`src/rtl/uart_tx_fifo.sv`:
```
// Buffered 8N1 UART transmitter: byte FIFO on a valid/ready write port feeding
// an LSB-first serialiser. Back-to-back frames are sent without an idle gap.
module uart_tx_fifo #(
  parameter int unsigned CLKS_PER_BIT = 142,
  parameter int unsigned FIFO_DEPTH   = 4
) (
  input  logic                          clk_in,
  input  logic                          rst_in,
  input  logic [7:0]                    tx_data_in,
  input  logic                          tx_valid_in,
  output logic                          tx_ready_out,
  output logic                          tx_out,
  output logic                          tx_busy_out,
  output logic [$clog2(FIFO_DEPTH):0]   fifo_count_out
);

  localparam int unsigned PTR_W  = $clog2(FIFO_DEPTH);
  localparam int unsigned CNT_W  = PTR_W + 1;
  localparam int unsigned BAUD_W = $clog2(CLKS_PER_BIT);

  localparam logic [BAUD_W-1:0] BAUD_LAST = BAUD_W'(CLKS_PER_BIT - 1);
  localparam logic [CNT_W-1:0]  CNT_FULL  = CNT_W'(FIFO_DEPTH);

  typedef enum logic [1:0] {
    ST_IDLE  = 2'd0,
    ST_START = 2'd1,
    ST_DATA  = 2'd2,
    ST_STOP  = 2'd3
  } state_t;

  state_t              state_q, state_d;
  logic [BAUD_W-1:0]   baud_q, baud_d;
  logic [2:0]          bit_q, bit_d;
  logic [7:0]          shift_q, shift_d;
  logic                tx_q, tx_d;
  logic                busy_q;
  logic [CNT_W-1:0]    count_q, count_d;
  logic [PTR_W-1:0]    wr_ptr_q, rd_ptr_q;
  logic [7:0]          mem [FIFO_DEPTH];
  logic                push;
  logic                pop;
  logic                fifo_nonempty;

  assign tx_ready_out   = (count_q != CNT_FULL);
  assign tx_out         = tx_q;
  assign tx_busy_out    = busy_q;
  assign fifo_count_out = count_q;

  assign push          = tx_valid_in & tx_ready_out;
  assign fifo_nonempty = (count_q != '0);

  // Next-state logic: baud/bit sequencing and FIFO pop at frame boundaries
  always_comb begin
    state_d = state_q;
    baud_d  = baud_q;
    bit_d   = bit_q;
    shift_d = shift_q;
    pop     = 1'b0;
    case (state_q)
      ST_IDLE: begin
        if (fifo_nonempty) begin
          pop     = 1'b1;
          shift_d = mem[rd_ptr_q];
          baud_d  = '0;
          bit_d   = '0;
          state_d = ST_START;
        end
      end
      ST_START: begin
        if (baud_q == BAUD_LAST) begin
          baud_d  = '0;
          bit_d   = '0;
          state_d = ST_DATA;
        end else begin
          baud_d = baud_q + BAUD_W'(1);
        end
      end
      ST_DATA: begin
        if (baud_q == BAUD_LAST) begin
          baud_d = '0;
          if (bit_q == 3'd7) begin
            state_d = ST_STOP;
          end else begin
            bit_d = bit_q + 3'd1;
          end
        end else begin
          baud_d = baud_q + BAUD_W'(1);
        end
      end
      ST_STOP: begin
        if (baud_q == BAUD_LAST) begin
          baud_d = '0;
          bit_d  = '0;
          if (fifo_nonempty) begin
            pop     = 1'b1;
            shift_d = mem[rd_ptr_q];
            state_d = ST_START;
          end else begin
            state_d = ST_IDLE;
          end
        end else begin
          baud_d = baud_q + BAUD_W'(1);
        end
      end
      default: begin
        state_d = ST_IDLE;
        baud_d  = '0;
        bit_d   = '0;
      end
    endcase
  end

  // Line level for the upcoming cycle, so tx_out is a plain register
  always_comb begin
    tx_d = 1'b1;
    case (state_d)
      ST_START: tx_d = 1'b0;
      ST_DATA:  tx_d = shift_d[bit_d];
      default:  tx_d = 1'b1;
    endcase
  end

  // Queue occupancy: simultaneous push and pop leave it unchanged
  always_comb begin
    count_d = count_q;
    case ({push, pop})
      2'b10:   count_d = count_q + CNT_W'(1);
      2'b01:   count_d = count_q - CNT_W'(1);
      default: count_d = count_q;
    endcase
  end

  // FSM, serialiser and FIFO pointer registers
  always_ff @(posedge clk_in) begin
    if (rst_in) begin
      state_q  <= ST_IDLE;
      baud_q   <= '0;
      bit_q    <= '0;
      shift_q  <= '0;
      tx_q     <= 1'b1;
      busy_q   <= 1'b0;
      count_q  <= '0;
      wr_ptr_q <= '0;
      rd_ptr_q <= '0;
    end else begin
      state_q <= state_d;
      baud_q  <= baud_d;
      bit_q   <= bit_d;
      shift_q <= shift_d;
      tx_q    <= tx_d;
      busy_q  <= (state_d != ST_IDLE);
      count_q <= count_d;
      if (push) wr_ptr_q <= wr_ptr_q + PTR_W'(1);
      if (pop)  rd_ptr_q <= rd_ptr_q + PTR_W'(1);
    end
  end

  // FIFO storage; contents need no reset since the pointers define validity
  always_ff @(posedge clk_in) begin
    if (!rst_in && push) mem[wr_ptr_q] <= tx_data_in;
  end

endmodule
```
`config.mk`:
```
export PLATFORM = ihp-sg13g2
export DESIGN_NAME = uart_tx_fifo
export DESIGN_NICKNAME = d
export VERILOG_FILES = /design/src/rtl/uart_tx_fifo.sv
export SDC_FILE = /design/constraint.sdc
export NUM_CORES = 1
export LEC_CHECK = 0
export ABC_AREA = 1
export BUFFER_PORTS_ARGS = -buffer_cell sg13g2_buf_2
export CORE_MARGIN = 25
export CORE_UTILIZATION = 50
export DETAILED_ROUTE_END_ITERATION = 8
export PLACE_DENSITY = 0.77
export SYNTH_ARGS = -nofsm -noshare
export SYNTH_HDL_FRONTEND = slang
export SYNTH_SLANG_ARGS = --single-unit
```
`constraint.sdc`:
```
create_clock -name clk_in -period 2.28 [get_ports clk_in]
set_clock_uncertainty 0.1 [all_clocks]
set_input_delay 0.114 -clock clk_in [delete_from_list [all_inputs] [get_ports clk_in]]
set_output_delay 0.114 -clock clk_in [all_outputs]
set_load 0.02 [all_outputs]
```
`ihp-sg13g2_excerpts/config.mk`:
```
# Excerpt of ihp-sg13g2/config.mk
# The design's config.mk overrides what is set with ?=.
export DONT_USE_CELLS += \
sg13g2_lgcp_1 \
sg13g2_sighold \
sg13g2_slgcp_1 \
sg13g2_dfrbp_2
export IO_PLACER_V ?= Metal2
export IO_PLACER_H ?= Metal3
export MIN_ROUTING_LAYER    ?= Metal2
export MAX_ROUTING_LAYER    ?= Metal5
```
`ihp-sg13g2_excerpts/tech.lef`:
```
# Excerpt of ihp-sg13g2/lef/sg13g2_tech.lef
LAYER Metal1
  TYPE ROUTING ;
  DIRECTION HORIZONTAL ;
  PITCH 0.42 ;
  WIDTH 0.16 ;
END Metal1
LAYER Metal2
  TYPE ROUTING ;
  DIRECTION VERTICAL ;
  PITCH 0.48 ;
  WIDTH 0.20 ;
END Metal2
LAYER Metal3
  TYPE ROUTING ;
  DIRECTION HORIZONTAL ;
  PITCH 0.42 ;
  WIDTH 0.20 ;
END Metal3
LAYER Metal4
  TYPE ROUTING ;
  DIRECTION VERTICAL ;
  PITCH 0.48 ;
  WIDTH 0.20 ;
END Metal4
LAYER Metal5
  TYPE ROUTING ;
  DIRECTION HORIZONTAL ;
  PITCH 0.42 ;
  WIDTH 0.20 ;
END Metal5
# Excerpt of ihp-sg13g2/lef/sg13g2_stdcell.lef
SITE CoreSite
  CLASS CORE ;
  SIZE 0.48 BY 3.78 ;
END CoreSite
```
`ihp-sg13g2_excerpts/setRC.tcl`:
```
# Excerpt of ihp-sg13g2/setRC.tcl
# Resistance in kohm and capacitance in pF, per um of wire. Final timing uses extracted values instead.
set_layer_rc -layer Metal2 -resistance 2.53519E-03 -capacitance 1.69121E-04
set_layer_rc -layer Metal3 -resistance 1.54329E-03 -capacitance 1.82832E-04
set_layer_rc -layer Metal4 -resistance 6.31424E-04 -capacitance 1.66454E-04
set_layer_rc -layer Metal5 -resistance 6.84051E-04 -capacitance 8.57431E-05
set_wire_rc -signal -resistance 2.07259E-03 -capacitance 1.73072E-04
set_wire_rc -clock -resistance 2.48603E-03 -capacitance 1.44812E-04
```
`ihp-sg13g2_excerpts/cells.lib`:
```
/* Excerpt of the cell library that the flow read, with its values unchanged. Cells: for some kinds
   of gate, the type with the most instances after synthesis of run 1. It also covers part of the
   worst setup path after synthesis of run 1. Delay tables are given for some arcs of that path.
   Further tables are examples, with their first few index points only. Other cells, attributes and
   tables are omitted. */
/* ihp-sg13g2/lib/sg13g2_stdcell_typ_1p20V_25C.lib */
library (sg13g2_stdcell_typ_1p20V_25C) {
  delay_model : table_lookup;
  capacitive_load_unit (1,pf);
  leakage_power_unit : "1pW";
  time_unit : "1ns";
  voltage_unit : "1V";
  input_threshold_pct_fall : 50;
  input_threshold_pct_rise : 50;
  nom_temperature : 25;
  nom_voltage : 1.2;
  output_threshold_pct_fall : 50;
  output_threshold_pct_rise : 50;
  slew_lower_threshold_pct_fall : 20;
  slew_lower_threshold_pct_rise : 20;
  slew_upper_threshold_pct_fall : 80;
  slew_upper_threshold_pct_rise : 80;
  operating_conditions (sg13g2_stdcell_typ_1p20V_25C) {
    process : 1;
    temperature : 25;
    voltage : 1.2;
  }
  power_lut_template (POWER_7x7ds1) {
    variable_1 : input_transition_time;
    variable_2 : total_output_net_capacitance;
  }
  lu_table_template (TIMING_DELAY_7x7ds1) {
    variable_1 : input_net_transition;
    variable_2 : total_output_net_capacitance;
  }
  power_lut_template (passive_POWER_7x1ds1) {
    variable_1 : input_transition_time;
  }
  cell (sg13g2_buf_2) {
    area : 9.072;
    pin (X) {
      direction : "output";
      function : "A";
      timing () {
        related_pin : "A";
        timing_sense : positive_unate;
        timing_type : combinational;
        cell_fall (TIMING_DELAY_7x7ds1) {
          index_1 ("0.0186, 0.0966, 0.174, 0.3294, 0.6408, 1.263, 2.5074");
          index_2 ("0.001, 0.0468, 0.078, 0.1296, 0.216, 0.36, 0.6");
          values ( \
            "0.0610477, 0.122568, 0.157706, 0.215185, 0.311077, 0.470558, 0.736255", \
            "0.0973287, 0.160149, 0.195372, 0.252816, 0.348678, 0.508213, 0.773823", \
            "0.121182, 0.185907, 0.221283, 0.278717, 0.374545, 0.533945, 0.799671", \
            "0.154834, 0.224317, 0.259635, 0.317004, 0.4127, 0.572011, 0.837483", \
            "0.200369, 0.278554, 0.314848, 0.371552, 0.466412, 0.625818, 0.890958", \
            "0.25536, 0.348347, 0.386094, 0.442896, 0.537948, 0.696205, 0.961124", \
            "0.323575, 0.436744, 0.478766, 0.539276, 0.635419, 0.794093, 1.05872" \
          );
        }
      }
    }
    pin (A) {
      direction : "input";
      capacitance : 0.00261926;
      rise_capacitance : 0.002663;
      fall_capacitance : 0.00257552;
    }
  }
  cell (sg13g2_dfrbpq_1) {
    area : 48.9888;
    cell_leakage_power : 510.516;
    pin (Q) {
      direction : "output";
      function : "IQ";
    }
    pin (CLK) {
      direction : "input";
      capacitance : 0.00276968;
      rise_capacitance : 0.00296935;
      fall_capacitance : 0.00253673;
      internal_power () {
        rise_power (passive_POWER_7x1ds1) {
          index_1 ("0.0186, 0.0966");
          values ( \
            "0.0110468, 0.0106605" \
          );
        }
      }
    }
    pin (D) {
      direction : "input";
      capacitance : 0.00141962;
      rise_capacitance : 0.00140953;
      fall_capacitance : 0.00142972;
    }
    pin (RESET_B) {
      direction : "input";
      capacitance : 0.00508666;
      rise_capacitance : 0.00509659;
      fall_capacitance : 0.00507838;
    }
    ff (IQ,IQN) {
      clear : "RESET_B'";
      clocked_on : "CLK";
      next_state : "D";
    }
  }
  cell (sg13g2_nand2_1) {
    area : 7.2576;
    cell_leakage_power : 81.2456;
    pin (Y) {
      direction : "output";
      function : "!(A*B)";
      internal_power () {
        related_pin : "B";
        rise_power (POWER_7x7ds1) {
          index_1 ("0.0186, 0.0966");
          index_2 ("0.001, 0.0234, 0.039");
          values ( \
            "0.00191815, 0.00206323, 0.00203896", \
            "0.00176814, 0.00192937, 0.00193448" \
          );
        }
      }
    }
    pin (A) {
      direction : "input";
      capacitance : 0.00288593;
      rise_capacitance : 0.00292764;
      fall_capacitance : 0.00284422;
    }
    pin (B) {
      direction : "input";
      capacitance : 0.00297812;
      rise_capacitance : 0.00309603;
      fall_capacitance : 0.0028602;
    }
  }
  cell (sg13g2_nand2_2) {
    area : 10.8864;
    pin (Y) {
      direction : "output";
      function : "!(A*B)";
      timing () {
        related_pin : "A";
        timing_sense : negative_unate;
        timing_type : combinational;
        cell_fall (TIMING_DELAY_7x7ds1) {
          index_1 ("0.0186, 0.0966, 0.174, 0.3294, 0.6408, 1.263, 2.5074");
          index_2 ("0.001, 0.0468, 0.078, 0.1296, 0.216, 0.36, 0.6");
          values ( \
            "0.027759, 0.128487, 0.194985, 0.3049, 0.488909, 0.795165, 1.30555", \
            "0.0486642, 0.169885, 0.237191, 0.347275, 0.531201, 0.837848, 1.34838", \
            "0.0604594, 0.205843, 0.277278, 0.388975, 0.572965, 0.879277, 1.39052", \
            "0.0763355, 0.262417, 0.345925, 0.467489, 0.655471, 0.962134, 1.4726", \
            "0.099341, 0.346731, 0.452737, 0.598365, 0.809961, 1.12933, 1.64114", \
            "0.131764, 0.467953, 0.607116, 0.796369, 1.05556, 1.42464, 1.97195", \
            "0.178595, 0.631576, 0.82412, 1.07624, 1.41814, 1.88283, 2.53313" \
          );
        }
      }
    }
    pin (A) {
      direction : "input";
      capacitance : 0.00559162;
      rise_capacitance : 0.00568422;
      fall_capacitance : 0.00549903;
    }
    pin (B) {
      direction : "input";
      capacitance : 0.00571313;
      rise_capacitance : 0.00595231;
      fall_capacitance : 0.00547395;
    }
  }
  cell (sg13g2_nor2_2) {
    area : 10.8864;
    pin (Y) {
      direction : "output";
      function : "!(A+B)";
      timing () {
        related_pin : "A";
        timing_sense : negative_unate;
        timing_type : combinational;
        cell_fall (TIMING_DELAY_7x7ds1) {
          index_1 ("0.0186, 0.0966, 0.174, 0.3294, 0.6408, 1.263, 2.5074");
          index_2 ("0.001, 0.0234, 0.039, 0.0648, 0.108, 0.18, 0.3");
          values ( \
            "0.0236448, 0.0508169, 0.0683908, 0.097183, 0.145152, 0.224997, 0.357875", \
            "0.0488899, 0.091966, 0.11369, 0.145627, 0.195128, 0.275196, 0.407952", \
            "0.0630889, 0.119788, 0.147083, 0.184969, 0.24015, 0.323685, 0.457255", \
            "0.0821447, 0.160538, 0.196736, 0.246165, 0.313683, 0.409898, 0.552432", \
            "0.107761, 0.21851, 0.269656, 0.336558, 0.427792, 0.549322, 0.718819", \
            "0.140389, 0.295625, 0.369342, 0.466302, 0.592059, 0.759088, 0.979223", \
            "0.180284, 0.392225, 0.497334, 0.637543, 0.821696, 1.05597, 1.36156" \
          );
        }
      }
    }
    pin (A) {
      direction : "input";
      capacitance : 0.00580332;
      rise_capacitance : 0.0057576;
      fall_capacitance : 0.00584904;
    }
    pin (B) {
      direction : "input";
      capacitance : 0.00560432;
      rise_capacitance : 0.00575112;
      fall_capacitance : 0.00545751;
    }
  }
  cell (sg13g2_o21ai_1) {
    area : 9.072;
    cell_leakage_power : 126.64;
    pin (Y) {
      direction : "output";
      function : "!((A1+A2)*B1)";
    }
    pin (A1) {
      direction : "input";
      capacitance : 0.00337155;
      rise_capacitance : 0.00346418;
      fall_capacitance : 0.00327892;
    }
    pin (A2) {
      direction : "input";
      capacitance : 0.0033406;
      rise_capacitance : 0.00352754;
      fall_capacitance : 0.00315366;
    }
    pin (B1) {
      direction : "input";
      capacitance : 0.00320963;
      rise_capacitance : 0.00329962;
      fall_capacitance : 0.00311964;
    }
  }
}
```
## Word level (Yosys, flattened, before mapping)

Memories as Yosys holds them, arrays and structs flattened. A register that Yosys moved wholly into a read port is not among the register bits.
Cells that the tools add are included.

| storage, ports and cells | value |
|---|---|
| register bits | 30 |
| RAM bits | 32 |
| word-level logic and storage cells | 66 |
| memories kept | 1 |

| operators by class | value |
|---|---|
| bitwise operators | 1 |
| $lt $le $gt $ge | 1 |
| reductions and logical operators | 8 |
| mux-type cells | 29 |
| equality and inequality tests | 11 |
| $add $sub $neg | 6 |

Memories:

| memory | depth | bits a word | read ports | clocked after memory_dff | wr ports | line | text |
|---|---|---|---|---|---|---|---|
| mem | 4 | 8 | 1 | 1 | 1 | 39 | `logic [7:0] mem [FIFO_DEPTH];` |

Operators with widths:

| operator | number |
|---|---|
| $mux W8 | 4 |
| $pmux W8 S2 | 2 |
| $mux W2 | 7 |
| $mux W3 | 4 |
| $pmux W3 S3 | 1 |
| $add A8 B1 Y8 const B | 1 |
| $eq A2 B2 Y1 const B | 4 |
| $eq A8 B8 Y1 const B | 1 |
| $pmux W2 S4 | 1 |
| $add A3 B1 Y3 const B | 2 |
| $eq A2 B1 Y1 const B | 3 |
| $mux W1 | 6 |
| $pmux W3 S2 | 1 |
| $add A2 B1 Y2 const B | 2 |
| $lt A3 B4 Y1 const B | 1 |
| $pmux W1 S2 | 2 |
| $reduce_bool A2 Y1 | 2 |
| $bmux W1 S3 | 1 |
| $eq A3 B3 Y1 const B | 1 |
| $ne A3 B3 Y1 const B | 1 |
| $reduce_bool A3 Y1 | 1 |
| $reduce_or A3 Y1 | 1 |
| $sub A3 B1 Y3 const B | 1 |
| $logic_not A2 Y1 | 1 |
| other kinds (5) | 5 |

## Logic depth before layout (Yosys ltp)

Gate-level depths: netlist of run 1.

| logic depth | value |
|---|---|
| depth in word-level cells | 7 |
| mapped depth | 15 |

## Least setup slack after synthesis of run 1

No wires, ideal clock.

| timing | value |
|---|---|
| kind | reg-to-reg |
| start point | register count_q[0] (netlist: fifo_count_out[0]) |
| end point | memory mem[2][0] |
| clock period less this slack | 1.303 ns |
| library setup time | 0.128 ns |
| path slack | 0.977 ns |
| buffers on the path | 1 |
| stages on the path, launching flop included | 8 |
| data required time | 2.052 ns |
| arrival time | 1.075 ns |
| cells stage by stage | dfrbpq_1 > nor2_2 > nand2_1 > nand2_2 > nor3_1 > nand2_2 > buf_2 > o21ai_1 |

| between the ends | value |
|---|---|
| longest elaborated chain between the ends | 5 |

Ends and longest elaborated chain:

| item | line | text |
|---|---|---|
| from (decl) | 37 | `logic [CNT_W-1:0] count_q, count_d;` |
| from (signal assigned) | 152 | `count_q <= count_d;` |
| $ne A3 B3 Y1 | 44 | `assign tx_ready_out = (count_q != CNT_FULL);` |
| named net tx_ready_out | 11 | `output logic tx_ready_out,` |
| $and A1 B1 Y1 | 49 | `assign push = tx_valid_in & tx_ready_out;` |
| $logic_and A1 B1 Y1 | 160 | `if (!rst_in && push) mem[wr_ptr_q] <= tx_data_in;` |
| $mux W1 | 160 |  |
| $mux W1 (not written as such) | 160 |  |
| to (decl) | 39 |  |

The timed path passes the listed nets, and every way through them passes these cells.

## Use of the excerpt's cells after synthesis of run 1

Cells by type:

| cell | number | area of all instances (um^2) |
|---|---|---|
| nand2_1 | 88 | 638.7 |
| dfrbpq_1 | 64 | 3,135.3 |
| o21ai_1 | 45 | 408.2 |
| nand2_2 | 17 | 185.1 |
| buf_2 | 7 | 63.5 |
| nor2_2 | 6 | 65.3 |
| other types (22) | 187 | 1,538.5 |
| total | 414 | 6,034.6 |

## Cell delays on the worst setup path before layout of run 1

No wires, ideal clock.

| start of the path | value |
|---|---|
| kind | reg-to-reg |
| launch clock arrival | 0.0000 ns |

Arc by arc:

| cell | timing arc | transitions | slew at the input (ns) | load (pF) | arc delay (ns) |
|---|---|---|---|---|---|
| dfrbpq_1 | CLK->Q | rise->rise | 0.0000 | 0.0345 | 0.2433 |
| nor2_2 | A->Y | rise->fall | 0.1476 | 0.0178 | 0.0972 |
| nand2_1 | A->Y | fall->rise | 0.0646 | 0.0257 | 0.1185 |
| nand2_2 | A->Y | rise->fall | 0.1228 | 0.0204 | 0.1075 |
| nor3_1 | C->Y | fall->rise | 0.0869 | 0.0114 | 0.1716 |
| nand2_2 | A->Y | rise->fall | 0.1844 | 0.0196 | 0.1218 |
| buf_2 | A->X | fall->fall | 0.0953 | 0.0309 | 0.1377 |
| o21ai_1 | A2->Y | fall->rise | 0.0604 | 0.0014 | 0.0772 |

| at the end point | value |
|---|---|
| arrival time | 1.0748 ns |
| data required time | 2.0521 ns |
| path slack | 0.9773 ns |

==> results of run 1 <==
[how the worst min path moves through the flow]
stage	end	slack (ns)	from
floorplan	wr_ptr_q[0]	0.16	tx_valid_in
global placement	mem[2][6]	0.18	mem[2][6]
detailed placement	mem[0][5]	0.18	mem[0][5]
CTS	mem[2][7]	0.19	mem[2][7]
global route	mem[2][2]	0.21	mem[2][2]
finish	mem[3][2]	0.19	mem[3][2]
[per-layer routing]
metal	vias to the layer above	track usage (%)	wire, µm
Metal4	0	0.105	164
Metal1	1540	-	-
Metal3	33	8.48	4130
Metal2	1210	14.1	5410
Metal5	-	0	0
[area by class of cell]
cell class | instances | share of cell area, %
Clock buffer | 17 | 5.45
Inverter | 43 | 3.51
Multi-Input combinational cell | 292 | 34.9
Sequential cell | 64 | 43.6
Tie cell | 64 | 6.46
Timing Repair Buffer | 44 | 6.10
[state kept, by name, summed over array words and instances, names as in the netlist, named ones only]
name	flops
mem	32
baud_q	8
shift_q	8
bit_q	3
fifo_count_out	3
rd_ptr_q	2
state_q	2
wr_ptr_q	2
tx_busy_out	1
tx_out	1
[cell families (layout without fill, tap and decap cells)]
kind of cell           Yosys count  after routing  synth area share, %
AO/OA/AOI/OAI                   72             72                 11.2
XOR/XNOR                         3              3                0.722
buffers and inverters           57            104                 6.34
flip-flops                      64             64                 52.0
other                            1             64                0.120
AND/OR/NAND/NOR                217            217                 29.6
[cell usage in the layout, fill, tap and decap left out, drive strengths merged, types with 3 or more instances in the layout]
cell type,synthesis,layout
nor3,9,9
tiehi,1,64
nand2,105,105
nand3b,3,3
a21oi,21,21
inv,43,43
buf,14,51
nand3,26,26
dfrbpq,64,64
nor2,50,50
dlygate4sd3,0,10
nand2b,19,19
o21ai,45,45
a22oi,3,3
[power by group through the flow]
stage / Clock (W) / Sequential (W) / Combinational [W]
2_1_floorplan: 0 / 0.00217 / 0.000792
3_3_place_gp: 0 / 0.00219 / 0.000980
3_5_place_dp: 0 / 0.00220 / 0.00102
4_1_cts: 0.000846 / 0.00219 / 0.00103
5_1_grt: 0.000898 / 0.00222 / 0.00119
6_report: 0.000829 / 0.00219 / 0.00103
[worst max-delay path, stage by stage, from the launching register on]
cell and delay, ns:
dfrbpq_1 0.26, buf_1 0.18, buf_1 0.19, nor2_1 0.08
nor3_1 0.13, nor2_1 0.07, nand3_1 0.04, nand2_1 0.09
nand2_1 0.06, nand3_1 0.07, nand3_1 0.05, nand3_1 0.08
nand2_1 0.05
[cell usage after synthesis (6+ instances only)]
cell | number | area share [%]
nor2_2 | 6 | 1.1
buf_1 | 6 | 0.72
a21oi_1 | 20 | 3.0
nor2_1 | 44 | 5.3
nor3_1 | 9 | 1.4
nand3_1 | 26 | 3.9
nand2_1 | 88 | 11
o21ai_1 | 45 | 6.8
nand2_2 | 17 | 3.1
nand2b_1 | 18 | 2.7
buf_2 | 7 | 1.1
dfrbpq_1 | 64 | 52
inv_1 | 39 | 3.5
[per-stage QoR]
step	instances	hold WS [ns]
2_1_floorplan	477	0.157
3_3_place_gp	497	0.176
3_5_place_dp	497	0.183
4_1_cts	524	0.193
5_1_grt	524	0.210
6_report	524	0.192
[timing repair]
action / 4_1_cts / 5_1_grt
hold buffers: 10 / 0
endpoints found under the hold margin: 37 / 0
setup buffers: 0 / 0
==> run_results.csv, run 1 <==
group,metric,value,unit
status,run_status,"complete, but fails checks",
status,failed_checks,"fanout limit",
synth,yosysWarnings,1,
sta,maxSlewViolCount,0,
floorplanning,start_util,52.3,%
sta,setup_viol,0,
drt,drc,0,
drt,wl_per_cell,18.5,µm
layout,fillers,622,
worst_setup_path,ff2ff_path_depth,12,
clock_network,cts_buffers,17,
run,maxCapViolCount,0,
layout,ff_latch_area,3140,µm²
global_routing,grt_pass1_vias,2840,
place,io_buffers,16,
worst_setup_path,cp.required,2.39,ns
pwr,vdd_drop_max,5.78,mV
layout,drive_above_1_share,11.8,%
synth,ys_seq_area_share,52.0,%
drt,drtPass1Iterations,4,
pwr,internal_power,0.00298,W
sta,min_period,1.58,ns
floorplanning,die_w,160,µm
clock_network,clockBufferDepth,2,
synth,yosysUniqueCellTypes,28,
sta,drv_fanout,1,
clock_network,clk_pin_slew,0.03,ns
global_routing,antenna_found_initial,0,
pwr,p_clk_share,20.5,%
drt,viasPerCell,5.31,
sta,rsz0062_at_grt,"false",
place,place_congestion,0.452,
layout,utilization,62.4,%
clock_network,cts_tree,"done",
sta,maxSlewHeadroom,89.4,%
pwr,p_switching,0.00107,W
layout,multi_input_area,2510,µm²
worst_setup_path,worstSetupPathType,"reg -> reg",
worst_setup_path,path_max_fanout,8,
layout,num_antenna_cells,0,
global_routing,grtUsageTotal,5.52,%
min_path,whs_path_depth,2,
clock_network,insertion_delay,0.33,ns
sta,clock.fmax,632,MHz
pwr,power.density,562,nW/µm²
place,place_area,6640,µm²
worst_setup_path,crit_arrival,1.69,ns
clock_network,cts_resized,0,
synth,syn-instance-count,414,
worst_setup_path,critPathLaunchType,"flop",
floorplanning,core-area,11500,µm²
clock_network,cts.sinks,64,
layout,layout.nets,537,
global_routing,grt_max_degree,17,
synth,postSynthRegisterBits,64,
synth,synth_ff_type,"dfrbpq_1",
global_routing,overflow,0,
clock_network,h-tree-depth,4,
sta,finalCritPeriodShare,69.4,%
floorplanning,tapCellCount,0,
worst_setup_path,crit_path_end_kind,"flop",
floorplanning,die_h,160,µm
global_routing,grt_pass1_wl,16.4,mm
pwr,p_sw_share,26.3,%
layout,area_growth,19.2,%
pwr,power.total,0.00404,W
pwr,p_leak,303,nW
floorplanning,rows,28,
drt,drt_iter0_drc,151,
sta,worst_slack,0.697,ns
drt,detail-route-antenna-nets,0,
drt,vias,2783,
worst_setup_path,endpoint,"tx_out",
worst_setup_path,r2r_end,"tx_out",
synth,syn_area_per_cell,14.6,µm²
drt,wl,9.71,mm
place,hpwl,7.53,mm
synth,netlist_area,6030,µm²
clock_network,clockRootBuffer,"buf_4",
sta,final.setup.tns,0,ns
sta,hold_viol,0,
pwr,combinationalPowerShare,25.5,%
min_path,hold_path.class,"reg -> reg",
place,dp_slack,0.708,ns
layout,stdcell_area,7190,µm²
floorplanning,io-pin-count,17,
pwr,pwr-share-seq,54.0,%
sta,tightestPinTransition,0.266,ns
floorplanning,die_area,25600,µm²
worst_setup_path,rrSetupSlack,0.70,ns
Power figures use the tool's default switching activity.
==> inputs of run 2 (changes only) <==
Settings changed: PLACE_DENSITY 0.77 to 0.8.
Clock period 2.28 ns to 1.3 ns, I/O delays scaled along.
==> run_results.csv, run 2 (synthesized netlist as in run 1, its figures left out) <==
group,metric,value,unit
status,failed_checks,"fanout limit, setup timing",
sta,maxSlewViolCount,0,
clock_network,insertion_delay,0.33,ns
worst_setup_path,path_max_fanout,4,
global_routing,grt_pass1_wl,17.4,mm
layout,top_register,"mem",
sta,rsz0062_at_grt,"true",
run,maxCapViolCount,0,
drt,wl_metal2,6.03,mm
layout,largest_register_ffs,32,
drt,metal4WireLength,218,µm
pwr,vdd_drop_max,9.67,mV
drt,drtPass1Iterations,4,
drt,drt_iter0_drc,149,
place,dp_slack,-0.0357,ns
clock_network,h-tree-depth,4,
sta,final.setup.tns,-0.00900,ns
layout,utilization,65.9,%
clock_network,cts_tree,"done",
floorplanning,die_w,160,µm
place,io_buffers,16,
global_routing,grt_max_degree,17,
global_routing,grtUsageTotal,5.82,%
floorplanning,core-area,11500,µm²
status,run_status,"complete, but fails checks",
pwr,power.density,980,nW/µm²
global_routing,antenna_found_initial,0,
pwr,p_leak,289,nW
clock_network,clk_pin_slew,0.03,ns
min_path,hold_path.class,"reg -> reg",
sta,hold_ws,0.189,ns
floorplanning,io-pin-count,17,
layout,drive_above_1_share,19.8,%
sta,maxSlewHeadroom,91.6,%
drt,detail-route-antenna-nets,0,
sta,tightestPinTransition,0.212,ns
drt,metal3_length,4.13,mm
floorplanning,tapCellCount,0,
global_routing,overflow,0,
layout,layout_commonest_cell,"nand2_1",
layout,reg_top3,"mem: 32 flops, baud_q: 8 flops, shift_q: 8 flops",
sta,drv_fanout,1,
drt,wl,10.4,mm
layout,num_antenna_cells,0,
drt,wl_per_cell,18.7,µm
floorplanning,die_h,160,µm
worst_setup_path,worstSetupPathType,"reg -> reg",
min_path,whs_path_depth,2,
sta,worst_slack,-0.00900,ns
floorplanning,rows,28,
worst_setup_path,crit_path_end_kind,"flop",
sta,min_period,1.31,ns
sta,setup_viol,1,
floorplanning,start_util,52.3,%
layout,layout_common_cells,"nand2_1 (83), tiehi (64), dfrbpq_1 (54), o21ai_1 (45)",
clock_network,cts_buffers,17,
layout,area_growth,25.9,%
worst_setup_path,crit_arrival,1.42,ns
worst_setup_path,critPathLaunchType,"flop",
sta,clock.fmax,764,MHz
clock_network,clockBufferDepth,2,
drt,vias,3018,
sta,hold_viol,0,
worst_setup_path,ff2ff_path_depth,12,
clock_network,clockRootBuffer,"buf_4",
drt,viasPerCell,5.43,
clock_network,cts.sinks,64,
drt,drc,0,
worst_setup_path,cp.required,1.41,ns
layout,layout.nets,569,
global_routing,grt_pass1_vias,2972,
floorplanning,die_area,25600,µm²
place,place_congestion,0.468,
place,hpwl,7.86,mm
sta,finalCritPeriodShare,101,%
-- run 2: changes by cell type in the layout (fill, tap and decap cells not counted), moves of 3 or more --
cell,change
inv_2,+3
buf_2,+9
nor2_2,+10
buf_1,+17
nor2_1,-10
dfrbpq_2,+10
buf_4,+5
inv_1,-4
dfrbpq_1,-10
nand2_1,-5
nand2_2,+5
-- run 2: metal layers --
layer	GRT usage [%]	part of all wire, %	vias to the layer above
Metal2	15.6	58	1360
Metal3	8.51	40	58
Metal5	0	0	-
Metal4	0	2.1	0
Metal1	-	-	1600
-- run 2: area by class of cell --
cell class              instances  area (µm²)
fillers                       578        3930
flip-flops and latches         64        3150
multi-input cells             292        2590
repair buffers                 76         740
tie cells                      64         464
clock buffers                  17         392
inverters                      43         263
-- run 2: path summary, 6_finish.rpt --
path	slack, ns	from	endpoint
worst max-delay path	-0.009	baud_q[7]	tx_out
worst min register to register	0.19	mem[1][4]	mem[1][4]
worst min-delay path	0.19	mem[1][4]	mem[1][4]
worst max register to register	-0.009	baud_q[7]	tx_out
-- run 2: where the power goes --
group          internal, W  switching (W)
Clock             0.000925       0.000523
Combinational     0.000929        0.00125
Sequential         0.00360       0.000217
Total              0.00545        0.00199
-- run 2: through the flow --
stage	instances	power, W	instance area (µm²)
5_1_grt	556	0.00788	7600
3_5_place_dp	514	0.00579	6800
3_3_place_gp	514	0.00571	6800
6_report	556	0.00745	7600
2_1_floorplan	477	0.00520	6500
4_1_cts	548	0.00731	7430
-- run 2: timing repair --
action                                  CTS  global route
setup buffers                             7             9
gates cloned                              0             0
gates resized for setup                   7            35
hold buffers                             10             0
pin swaps                                 7            19
hold endpoints to repair                 41             0
endpoints found under the setup margin    1            21
-- run 2: worst max-delay path: stages (launching register included) --
cell and delay, ns:
dfrbpq_2 0.20, inv_1 0.05, nor2_1 0.07, nand2_1 0.07
nor2_2 0.12, o21ai_1 0.12, nand2_1 0.06, nand2_2 0.10
nor2_1 0.09, nand2_1 0.06, nand3_1 0.04, nand3_1 0.07
nand2_1 0.04
